`config.mk`:
```
export PLATFORM = asap7
export DESIGN_NAME = poci_master_bridge
export DESIGN_NICKNAME = d
export VERILOG_FILES = /design/src/rtl/poci_master_bridge.sv
export SDC_FILE = /design/constraint.sdc
export NUM_CORES = 1
export LEC_CHECK = 0
export BUFFER_PORTS_ARGS = -buffer_cell BUFx2_ASAP7_75t_R
export CORE_ASPECT_RATIO = 1.2
export CORE_MARGIN = 0.75
export CORE_UTILIZATION = 56
export CORNER = TC
export DETAILED_ROUTE_END_ITERATION = 7
export PLACE_DENSITY = 0.87
export SETUP_SLACK_MARGIN = 30.0
export SLEW_MARGIN = 30
export SYNTH_ARGS = -nofsm -noshare
export SYNTH_HDL_FRONTEND = slang
export SYNTH_SLANG_ARGS = --single-unit
```
`constraint.sdc`:
```
# times in ps, capacitances in fF
create_clock -name pclk -period 620 [get_ports pclk]
set_input_delay 93 -clock pclk [delete_from_list [all_inputs] [get_ports pclk]]
set_output_delay 93 -clock pclk [all_outputs]
set_load 1 [all_outputs]
```
`src/rtl/poci_master_bridge.sv`:
```
// Bridges a single-outstanding core request/response port onto a POCI segment (SETUP -> ACCESS with wait states).
// Optional ACCESS watchdog: define POCI_TIMEOUT_EN to force an error completion after TIMEOUT wait cycles.
module poci_master_bridge #(
    parameter int ADDR_WIDTH = 12,
    parameter int DATA_WIDTH = 32,
    parameter int TIMEOUT    = 255
) (
    input  logic                  pclk,
    input  logic                  preset,
    input  logic                  req_valid,
    output logic                  req_ready,
    input  logic                  req_write,
    input  logic [ADDR_WIDTH-1:0] req_addr,
    input  logic [DATA_WIDTH-1:0] req_wdata,
    output logic                  resp_valid,
    output logic [DATA_WIDTH-1:0] resp_rdata,
    output logic                  resp_err,
    output logic                  psel,
    output logic                  penable,
    output logic                  pwrite,
    output logic [ADDR_WIDTH-1:0] paddr,
    output logic [DATA_WIDTH-1:0] pwdata,
    input  logic [DATA_WIDTH-1:0] prdata,
    input  logic                  pready,
    input  logic                  pslverr
);

    typedef enum logic [1:0] {
        ST_IDLE   = 2'd0,
        ST_SETUP  = 2'd1,
        ST_ACCESS = 2'd2
    } state_t;

    state_t                state_q, state_d;
    logic                  psel_q, psel_d;
    logic                  penable_q, penable_d;
    logic                  pwrite_q, pwrite_d;
    logic [ADDR_WIDTH-1:0] paddr_q, paddr_d;
    logic [DATA_WIDTH-1:0] pwdata_q, pwdata_d;
    logic                  resp_valid_q, resp_valid_d;
    logic [DATA_WIDTH-1:0] resp_rdata_q, resp_rdata_d;
    logic                  resp_err_q, resp_err_d;

`ifdef POCI_TIMEOUT_EN
    localparam logic [7:0] TIMEOUT_LAST = 8'(TIMEOUT - 1);
    logic [7:0] wait_cnt_q, wait_cnt_d;
`endif

    // Next-state and next-output decode for the transfer sequencer
    always_comb begin
        state_d      = state_q;
        psel_d       = psel_q;
        penable_d    = penable_q;
        pwrite_d     = pwrite_q;
        paddr_d      = paddr_q;
        pwdata_d     = pwdata_q;
        resp_valid_d = 1'b0;
        resp_rdata_d = resp_rdata_q;
        resp_err_d   = resp_err_q;
`ifdef POCI_TIMEOUT_EN
        wait_cnt_d   = wait_cnt_q;
`endif
        case (state_q)
            ST_IDLE: begin
                if (req_valid) begin
                    pwrite_d  = req_write;
                    paddr_d   = req_addr;
                    pwdata_d  = req_wdata;
                    psel_d    = 1'b1;
                    penable_d = 1'b0;
                    state_d   = ST_SETUP;
                end else begin
                    state_d   = ST_IDLE;
                end
            end
            ST_SETUP: begin
                penable_d = 1'b1;
                state_d   = ST_ACCESS;
`ifdef POCI_TIMEOUT_EN
                wait_cnt_d = 8'd0;
`endif
            end
            ST_ACCESS: begin
                // Read data is returned only for clean reads; writes and errors report zero
                if (pready) begin
                    state_d      = ST_IDLE;
                    psel_d       = 1'b0;
                    penable_d    = 1'b0;
                    resp_valid_d = 1'b1;
                    resp_err_d   = pslverr;
                    resp_rdata_d = (!pwrite_q && !pslverr) ? prdata : '0;
                end
`ifdef POCI_TIMEOUT_EN
                else if (wait_cnt_q == TIMEOUT_LAST) begin
                    state_d      = ST_IDLE;
                    psel_d       = 1'b0;
                    penable_d    = 1'b0;
                    resp_valid_d = 1'b1;
                    resp_err_d   = 1'b1;
                    resp_rdata_d = '0;
                end else begin
                    wait_cnt_d   = wait_cnt_q + 8'd1;
                end
`else
                else begin
                    state_d      = ST_ACCESS;
                end
`endif
            end
            default: begin
                state_d   = ST_IDLE;
                psel_d    = 1'b0;
                penable_d = 1'b0;
            end
        endcase
    end

    // State and registered-output update with asynchronous reset
    always_ff @(posedge pclk or posedge preset) begin
        if (preset) begin
            state_q      <= ST_IDLE;
            psel_q       <= 1'b0;
            penable_q    <= 1'b0;
            pwrite_q     <= 1'b0;
            paddr_q      <= '0;
            pwdata_q     <= '0;
            resp_valid_q <= 1'b0;
            resp_rdata_q <= '0;
            resp_err_q   <= 1'b0;
`ifdef POCI_TIMEOUT_EN
            wait_cnt_q   <= 8'd0;
`endif
        end else begin
            state_q      <= state_d;
            psel_q       <= psel_d;
            penable_q    <= penable_d;
            pwrite_q     <= pwrite_d;
            paddr_q      <= paddr_d;
            pwdata_q     <= pwdata_d;
            resp_valid_q <= resp_valid_d;
            resp_rdata_q <= resp_rdata_d;
            resp_err_q   <= resp_err_d;
`ifdef POCI_TIMEOUT_EN
            wait_cnt_q   <= wait_cnt_d;
`endif
        end
    end

    assign req_ready  = (state_q == ST_IDLE);
    assign psel       = psel_q;
    assign penable    = penable_q;
    assign pwrite     = pwrite_q;
    assign paddr      = paddr_q;
    assign pwdata     = pwdata_q;
    assign resp_valid = resp_valid_q;
    assign resp_rdata = resp_rdata_q;
    assign resp_err   = resp_err_q;

endmodule

```
==> results of run 1 <==
[power breakdown]
group | internal (W) | total, W | switching [W] | leakage, nW
Sequential | 0.000279 | 0.000309 | 0.0000297 | 15.2
Clock | 0.0000546 | 0.000108 | 0.0000536 | 2.48
Combinational | 0.000229 | 0.000427 | 0.000198 | 34.6
[layer usage]
layer  up-vias  wire, µm  GRT usage
M1        1645         -          -
M2        2331       420     0.2314
M3         364       591     0.2134
M4          92       163    0.04255
M5           0        67    0.04338
M6           0         0          0
M7           -         0          0
[worst max-delay path, stage by stage (launching register included)]
cell         delay (ps)
DFFASRHQNx1          58
BUFx3                66
NAND3x2             107
INVx3                89
OA21x2               48
[flip-flops by register name, indices dropped and copies added (netlist names)]
signal and cells:
resp_err 1, state_q 2, pwrite 1, pwdata 32, paddr 12, resp_valid 1, psel 1, resp_rdata 32
penable 1
[through the flow]
stage	hold slack [ps]	cell area, µm²	total power (W)	worst slack, ps	util
after CTS	60.20	79.13	0.0008456	229.5	0.7300
after detailed placement	60.96	77.19	0.0007403	233.4	0.7121
final	59.40	79.42	0.0008436	217.0	0.7327
after floorplan	56.17	65.46	0.0006358	309.7	-
after global placement	59.14	76.88	0.0007278	238.4	0.7093
after global routing	59.93	79.42	0.0008727	197.7	0.7327
[cells by family after synthesis]
family | Yosys count
compound gates | 114
buf+inv | 118
simple gates | 83
other cells | 1
flops | 83
[layout by cell type, fill, tap and decap left out, drive strengths merged]
cell       instances
INV               90
NOR2               1
AOI21              1
OR3                1
OR2               45
AO31              32
NAND3              1
OA21              78
AND3              33
DFFASRHQN         83
AND2               1
AO21               2
BUF              183
OA22               1
TIEHI             83
AND4               1
[final cells by class]
cell class	count	area, µm²
Sequential cell	83	31.46
Fill cell	536	28.97
Multi-Input combinational cell	197	23.36
Timing Repair Buffer	169	12.64
Inverter	88	3.937
Tie cell	83	3.630
Tap cell	84	2.449
Clock buffer	14	1.779
Clock inverter	2	0.1604
[worst paths after layout]
kind | cells after the start | slack (ps) | startpoint | endpoint
max | 4 | 217 | state_q[0]$_DFF_PP0_ | pwdata[3]$_DFFE_PP0P_
min | 1 | 59 | resp_err$_DFFE_PP0P_ | resp_err$_DFFE_PP0P_
max reg2reg | 4 | 217 | state_q[0]$_DFF_PP0_ | pwdata[3]$_DFFE_PP0P_
min reg2reg | 1 | 59 | resp_err$_DFFE_PP0P_ | resp_err$_DFFE_PP0P_
max in group asynchronous | 3 | 442 | preset | resp_rdata[21]$_DFFE_PP0P_
min in group asynchronous | 2 | 63 | preset | pwdata[1]$_DFFE_PP0P_
==> run_results.csv, run 1 <==
group,metric,value,unit
sta,finalCritPeriodShare,0.6500,
synthesis,ys_types,22,
floorplan,die_y,13.01,µm
setup_path,start_kind,"register",
synthesis,ys_top_cells_by_area,"DFFASRHQNx1, OA21x2, AO31x2, OR2x2, INVx1",
clock_network,clockBufferDepth,2,
finish,antenna_cells,0,
global_routing,grt_pass1_vias,4450,
routing,vias_per_cell,6.156,
finish,nets,713,
sta,max_freq,2481,MHz
sta,grt_setup_unrepaired,"no",
place,placedCellCount,702,
clock_network,path_clk_slew,25,ps
sta,finClkSkew,4.125,ps
floorplan,io_pins,164,
synthesis,post_synth_fa_ha_maj_area_fraction,0,
setup_path,critPathMaxFanout,47,
synthesis,synth_comb_area_leader,"compound AO/OA/AOI/OAI gates",
sta,slew_viol_final,0,
floorplan,core_area,108.4,µm²
finish,final_cells,720,
sta,worstMarginPinSlew,207.6,ps
synthesis,yosysTopAreaCell,"DFFASRHQNx1",
sta,hold_viol_final,0,
routing,drt_first_iter_violations,153,
synthesis,ys_seq_elements,83,
floorplan,num_rows,42,
sta,relSlewSlack,0.3513,
clock_network,tritoncts,"built",
setup_path,critPathArrivalTime,461,ps
clock_network,worstSkewPairLatency,64,ps
synthesis,syn_inst,399,
routing,final_antenna_net_count,0,
setup_path,setup.worst_path.end_class,"register",
sta,tns,0,ps
synthesis,synth_area_per_cell,0.1551,µm²
run_status,run_status,"complete, no violations",
clock_network,hold_buffers,0,
sta,setup_violations,0,
worst_hold_path,hp-class,"register to register",
place,gp_congestion,0.5479,
routing,finalWirelength,1242,µm
synthesis,yosysWarningCount,1,
pwr,p_leak,52.28,nW
clock_network,post-cts-setup-buffer-count,0,
routing,route.vias.total,4432,
setup_path,cp.required,678,ps
synthesis,netlist.area_leader.share,0.5085,
clock_network,root_buffer,"BUFx4",
global_routing,grt_usage,0.1076,
job,cap_violations,0,
synthesis,syn_area,61.88,µm²
synthesis,synth_compound_area_frac,0.2564,
global_routing,grt_max_degree,59,
synthesis,yosysMostFrequentCell,"INVx1",
global_routing,gr-total-overflow,0,
synthesis,synth_ff_type,"DFFASRHQNx1",
synthesis,seq_area_frac_synth,0.5085,
clock_network,postCtsResizedCells,0,
synthesis,async_reset_ff_frac,1.000,
pwr,ir_drop,0.004697,V
synthesis,yosys.area_share.simple,0.1211,
floorplan,dieWidth,11.10,µm
routing,dr.pass1.iters,4,
synthesis,synth_common_cells,"INVx1, DFFASRHQNx1, OA21x2",
finish,drive_gt1_frac,0.5472,
finish,syn_to_final_growth,28.34,%
routing,wl_per_cell,1.725,µm
place,dp_hpwl,918.7,µm
sta,period_minus_slack,403.0,ps
place,portBuffers,163,
synthesis,synth_xor_area_frac,0,
floorplan,start_util,0.5709,
pwr,power_density,10620,mW/mm²
setup_path,crit_type,"register to register",
clock_network,cts.sinks,83,
global_routing,grt_pass1_wl,2018,µm
clock_network,numCtsBuffers,9,
clock_network,h-tree-depth,3,
floorplan,dieArea,144.4,µm²
routing,drc,0,
No activity file was read; power rests on OpenSTA's default activity.
==> run 2: changes to the inputs <==
--- a/config.mk
+++ b/config.mk
@@ -8,10 +8,10 @@
 export BUFFER_PORTS_ARGS = -buffer_cell BUFx2_ASAP7_75t_R
 export CORE_ASPECT_RATIO = 1.2
 export CORE_MARGIN = 0.75
-export CORE_UTILIZATION = 56
+export CORE_UTILIZATION = 52
 export CORNER = TC
 export DETAILED_ROUTE_END_ITERATION = 7
-export PLACE_DENSITY = 0.87
+export PLACE_DENSITY = 0.82
 export SETUP_SLACK_MARGIN = 30.0
 export SLEW_MARGIN = 30
 export SYNTH_ARGS = -nofsm -noshare
==> constraint.sdc (replaced) <==
# times in ps, capacitances in fF
create_clock -name pclk -period 402 [get_ports pclk]
set_input_delay 60.3 -clock pclk [delete_from_list [all_inputs] [get_ports pclk]]
set_output_delay 60.3 -clock pclk [all_outputs]
set_load 1 [all_outputs]
==> run 2 against run 1 <==
First-iteration DRC count shrank 23%. Register-to-register slack lost 120 ps. Critical path depth is the same. Critical path type unchanged. Largest cell class unchanged. Largest power group unchanged.
==> run_results.csv, run 2 (same netlist as run 1, synthesis figures left out) <==
group,metric,value,unit
floorplan,dieWidth,11.46,µm
floorplan,die_y,13.45,µm
sta,relSlewSlack,0.5679,
place,placedCellCount,709,
finish,drive_gt1_frac,0.5479,
clock_network,root_buffer,"BUFx4",
pwr,power_density,16320,mW/mm²
setup_path,max_stage_delay,112,ps
sta,slew_viol_final,0,
routing,drc,0,
sta,max_freq,3316,MHz
place,portBuffers,163,
global_routing,gr-total-overflow,0,
sta,finalCritPeriodShare,0.7501,
sta,setup_violations,0,
global_routing,grt_pass1_vias,4437,
run_status,run_status,"complete, no violations",
global_routing,grt_max_degree,54,
worst_hold_path,hp-class,"input pin to async pin",
clock_network,post-cts-setup-buffer-count,0,
finish,syn_to_final_growth,28.34,%
global_routing,grt_pass1_wl,2026,µm
setup_path,critPathSlowestCell,"DFFASRHQNx1",
finish,nets,714,
setup_path,critPathArrivalTime,348,ps
clock_network,worstSkewPairLatency,64,ps
clock_network,cts.sinks,83,
finish,mostFrequentLayoutCells,"BUFx2, INVx1, DFFASRHQNx1, TIEHIx1, OA21x2",
clock_network,postCtsResizedCells,0,
clock_network,clockBufferDepth,2,
setup_path,cp.required,449,ps
setup_path,critPathMaxFanout,45,
floorplan,dieArea,154.1,µm²
routing,wl_per_cell,1.732,µm
sta,grt_setup_unrepaired,"no",
pwr,p_leak,52.08,nW
pwr,ir_drop,0.005805,V
sta,period_minus_slack,301.5,ps
setup_path,crit_type,"register to register",
routing,final_antenna_net_count,0,
clock_network,h-tree-depth,3,
floorplan,start_util,0.5242,
sta,worstMarginPinSlew,138.3,ps
floorplan,io_pins,164,
sta,finClkSkew,3.802,ps
clock_network,tritoncts,"built",
setup_path,crit_chain,"NAND3x2 -> BUFx3 -> OR2x2 -> OA21x2",
floorplan,core_area,118.0,µm²
job,cap_violations,0,
setup_path,setup.worst_path.end_class,"register",
sta,hold_viol_final,0,
routing,finalWirelength,1256,µm
sta,tns,0,ps
routing,wl_m2,416,µm
finish,final_common_cell,"BUFx2",
setup_path,start_kind,"register",
floorplan,num_rows,44,
finish,antenna_cells,0,
pwr,total_power,0.001296,W
finish,utilization,0.6728,
routing,route.vias.total,4426,
finish,final_cells,725,
routing,dr.pass1.iters,3,
place,dp_hpwl,926,µm
routing,dr_wl_m3,623,µm
routing,drt_first_iter_violations,118,
global_routing,grt_usage,0.1005,
clock_network,hold_buffers,0,
clock_network,path_clk_slew,27,ps
routing,vias_per_cell,6.105,
clock_network,numCtsBuffers,9,
routing,dr_wl_m4,144,µm
place,gp_congestion,0.5601,
-- run 2: cell types whose count changed in the layout (fill, tap and decap cells not counted), sizes merged --
cell	before	now
INV	90	92
BUF	183	182
-- run 2: power by group --
part / total [W] / internal, W / switching, W
registers: 0.000475 / 0.000430 / 0.0000453
clock network: 0.000162 / 0.0000747 / 0.0000872
logic: 0.000659 / 0.000351 / 0.000308
-- run 2: per-stage QoR --
| stage | setup slack, ps | instance area [µm²] | hold WS [ps] |
|---|---|---|---|
| global placement | 113.3 | 77.55 | 58.44 |
| CTS | 99.94 | 79.42 | 21.48 |
| global route | 90.20 | 79.42 | 19.10 |
| detailed placement | 108.8 | 77.55 | 59.59 |
| floorplan | 124.4 | 65.46 | 56.17 |
| finish | 100.5 | 79.42 | 21.84 |
-- run 2: area by class of cell --
type	count	area, µm²
fill	615	38.62
sequential	83	31.46
multi-input combinational	197	23.36
timing repair buffer	170	12.61
inverter	88	3.922
tie	83	3.630
tap	88	2.566
clock buffer	12	1.502
clock inverter	4	0.3645
-- run 2: final timing paths --
path / startpoint / endpoint / slack (ps) / depth (start not counted)
min in group pclk: req_wdata[18] / pwdata[18]$_DFFE_PP0P_ / 28 / 3
min: preset / pwdata[8]$_DFFE_PP0P_ / 22 / 2
min reg2reg: resp_err$_DFFE_PP0P_ / resp_err$_DFFE_PP0P_ / 58 / 1
max in group asynchronous: preset / paddr[1]$_DFFE_PP0P_ / 272 / 3
max: state_q[0]$_DFF_PP0_ / paddr[6]$_DFFE_PP0P_ / 100 / 4
max reg2reg: state_q[0]$_DFF_PP0_ / paddr[6]$_DFFE_PP0P_ / 100 / 4
-- run 2: worst max-delay path, delay by kind of cell, from the launching register on --
family          cells  cell delay [ps]
flops               1              112
compound gates      1               21
buf+inv             1               59
simple gates        2               78
-- run 2: per-layer routing --
| metal | share of wire | global-route usage | vias up |
|---|---|---|---|
| M5 | 0.057 | 0.04668 | 0 |
| M4 | 0.11 | 0.03614 | 93 |
| M2 | 0.33 | 0.2065 | 2365 |
| M7 | 0 | 0 | - |
| M6 | 0 | 0 | 0 |
| M3 | 0.50 | 0.2046 | 321 |
| M1 | - | - | 1647 |
==> run 3: changes to the inputs <==
--- a/config.mk
+++ b/config.mk
@@ -8,10 +8,10 @@
 export BUFFER_PORTS_ARGS = -buffer_cell BUFx2_ASAP7_75t_R
 export CORE_ASPECT_RATIO = 1.2
 export CORE_MARGIN = 0.75
-export CORE_UTILIZATION = 52
+export CORE_UTILIZATION = 47
 export CORNER = TC
 export DETAILED_ROUTE_END_ITERATION = 7
-export PLACE_DENSITY = 0.82
+export PLACE_DENSITY = 0.78
 export SETUP_SLACK_MARGIN = 30.0
 export SLEW_MARGIN = 30
 export SYNTH_ARGS = -nofsm -noshare
==> constraint.sdc (replaced) <==
# times in ps, capacitances in fF
create_clock -name pclk -period 250 [get_ports pclk]
set_input_delay 37.5 -clock pclk [delete_from_list [all_inputs] [get_ports pclk]]
set_output_delay 37.5 -clock pclk [all_outputs]
set_load 1 [all_outputs]
==> run 3 against run 2 <==
Critical endpoint is now req_ready. Die area increased by 9.3%. Largest cell class unchanged. Clock-buffer cell count is 1 higher. Clock power grew 48%. Sequential share of layout area fell by 1.5 points. Final area is 3.9% higher. First-iteration DRC count decreased by 19%. Largest power group unchanged.
==> run_results.csv, run 3 (same netlist as run 1, synthesis figures left out) <==
group,metric,value,unit
setup_path,r2r_end,"pwdata[31]$_DFFE_PP0P_",
setup_path,cp-startpoint,"state_q[1]$_DFF_PP0_",
pwr,pwr-share-comb,0.541,
pwr,power_frac_clock,0.111,
clock_network,worstSkewPairLatency,62,ps
routing,finalWirelength,1294,µm
finish,syn_to_final_growth,33.29,%
setup_path,r2r_cells,5,
routing,dr.pass1.iters,2,
clock_network,tritoncts,"built",
routing,wl_m2,457,µm
sta,worstMarginPinSlew,150.7,ps
sta,slew_viol_final,0,
place,gp_congestion,0.5282,
clock_network,h-tree-depth,3,
sta,finalCritPeriodShare,0.9142,
routing,dr_wl_m4,148,µm
finish,antenna_cells,0,
sta,fin_ws,21.45,ps
setup_path,cp.required,213,ps
finish,drive_gt1_frac,0.5645,
setup_path,crit_type,"register to output pin",
routing,route.vias.total,4559,
setup_path,critPathCapture,"req_ready",
global_routing,grt_max_degree,84,
sta,max_freq,4375,MHz
sta,tns,0,ps
routing,drt_first_iter_violations,95,
clock_network,root_buffer,"BUFx4",
routing,vias_per_cell,6.071,
pwr,ir_drop,0.009962,V
pwr,power_density,26260,mW/mm²
finish,final_common_cell,"BUFx2",
floorplan,dieWidth,11.97,µm
routing,drc,0,
pwr,internal-power,0.001453,W
global_routing,grt_pass1_wl,2096,µm
setup_path,r2r_slack,32,ps
routing,wl_per_cell,1.723,µm
floorplan,die_y,14.07,µm
clock_network,path_clk_slew,24,ps
place,portBuffers,163,
floorplan,start_util,0.4780,
setup_path,worstReg2RegStart,"state_q[0]$_DFF_PP0_",
sta,hold_viol_final,0,
pwr,p_leak,57.08,nW
pwr,net-switching-power,0.0007136,W
setup_path,start_kind,"register",
job,cap_violations,0,
sta,finClkSkew,3.822,ps
finish,mostFrequentLayoutCells,"BUFx2, INVx1, DFFASRHQNx1, TIEHIx1, OA21x2",
place,dp_hpwl,953.2,µm
setup_path,critPathArrivalTime,191,ps
global_routing,grt_pass1_vias,4514,
floorplan,num_rows,46,
clock_network,hold_buffers,0,
floorplan,io_pins,164,
sta,period_minus_slack,228.6,ps
worst_hold_path,hp-class,"input pin to async pin",
clock_network,numCtsBuffers,9,
clock_network,clockBufferDepth,2,
routing,dr_wl_m3,623,µm
setup_path,critPathMaxFanout,4,
floorplan,dieArea,168.5,µm²
clock_network,cts.sinks,83,
floorplan,core_area,129.4,µm²
sta,grt_setup_unrepaired,"yes",
global_routing,grt_usage,0.09522,
routing,final_antenna_net_count,0,
sta,relSlewSlack,0.5289,
global_routing,gr-total-overflow,0,
setup_path,setup.worst_path.end_class,"output pin",
finish,nets,738,
finish,utilization,0.6372,
sta,hold_ws,6.956,ps
pwr,swShare,0.3294,
place,pre_cts_ws,6.307,ps
run_status,run_status,"complete, no violations",
pwr,pwr-share-seq,0.348,
sta,setup_violations,0,
-- run 3: power groups by stage --
stage	clock [W]	combinational [W]	sequential (W)
floorplan	0	0.000816	0.000759
global placement	0	0.00108	0.000766
detailed placement	0	0.00109	0.000769
CTS	0.000241	0.00116	0.000755
global route	0.000254	0.00123	0.000765
finish	0.000239	0.00117	0.000754
-- run 3: layer usage --
metal,up-vias,share of wire,GRT usage
M5,0,0.049,0.03918
M3,324,0.48,0.1856
M7,-,0,0
M6,0,0,0
M2,2459,0.35,0.2093
M4,83,0.11,0.03412
M1,1693,-,-
-- run 3: repair_timing --
action,in CTS,in global routing
setup buffers,12,0
gates resized for setup,16,10
hold endpoints to repair,0,0
pin swaps,3,3
gates cloned,3,1
setup endpoints to repair,61,12
-- run 3: final cells by class --
type | instances | area, µm²
clock buffers | 13 | 1.545
fillers | 635 | 46.96
multi-input cells | 197 | 23.42
inverters | 88 | 3.980
flip-flops and latches | 83 | 31.46
repair buffers | 194 | 15.67
clock inverters | 1 | 0.08748
tie cells | 83 | 3.630
well taps | 92 | 2.683
-- run 3: critical path, cell delays in order, from the launching register on --
cell	delay, ps
DFFASRHQNx1	64
BUFx3	28
AND2x4	21
BUFx6f	15
-- run 3: how the worst min path moves through the flow --
stage	from	endpoint	slack (ps)	depth (start not counted)
global placement	resp_err$_DFFE_PP0P_	resp_err$_DFFE_PP0P_	59	1
CTS	req_wdata[19]	pwdata[19]$_DFFE_PP0P_	8	3
global route	req_wdata[19]	pwdata[19]$_DFFE_PP0P_	4	3
finish	preset	resp_rdata[0]$_DFFE_PP0P_	7	3
floorplan	resp_err$_DFFE_PP0P_	resp_err$_DFFE_PP0P_	56	1
detailed placement	resp_err$_DFFE_PP0P_	resp_err$_DFFE_PP0P_	62	1
-- run 3: through the flow --
step,power [W],instance area (µm²),cells
2_1_floorplan,0.001576,65.48,481
3_3_place_gp,0.001844,78.66,721
3_5_place_dp,0.001864,78.66,721
4_1_cts,0.002157,82.01,750
5_1_grt,0.002249,82.48,751
6_report,0.002166,82.48,751
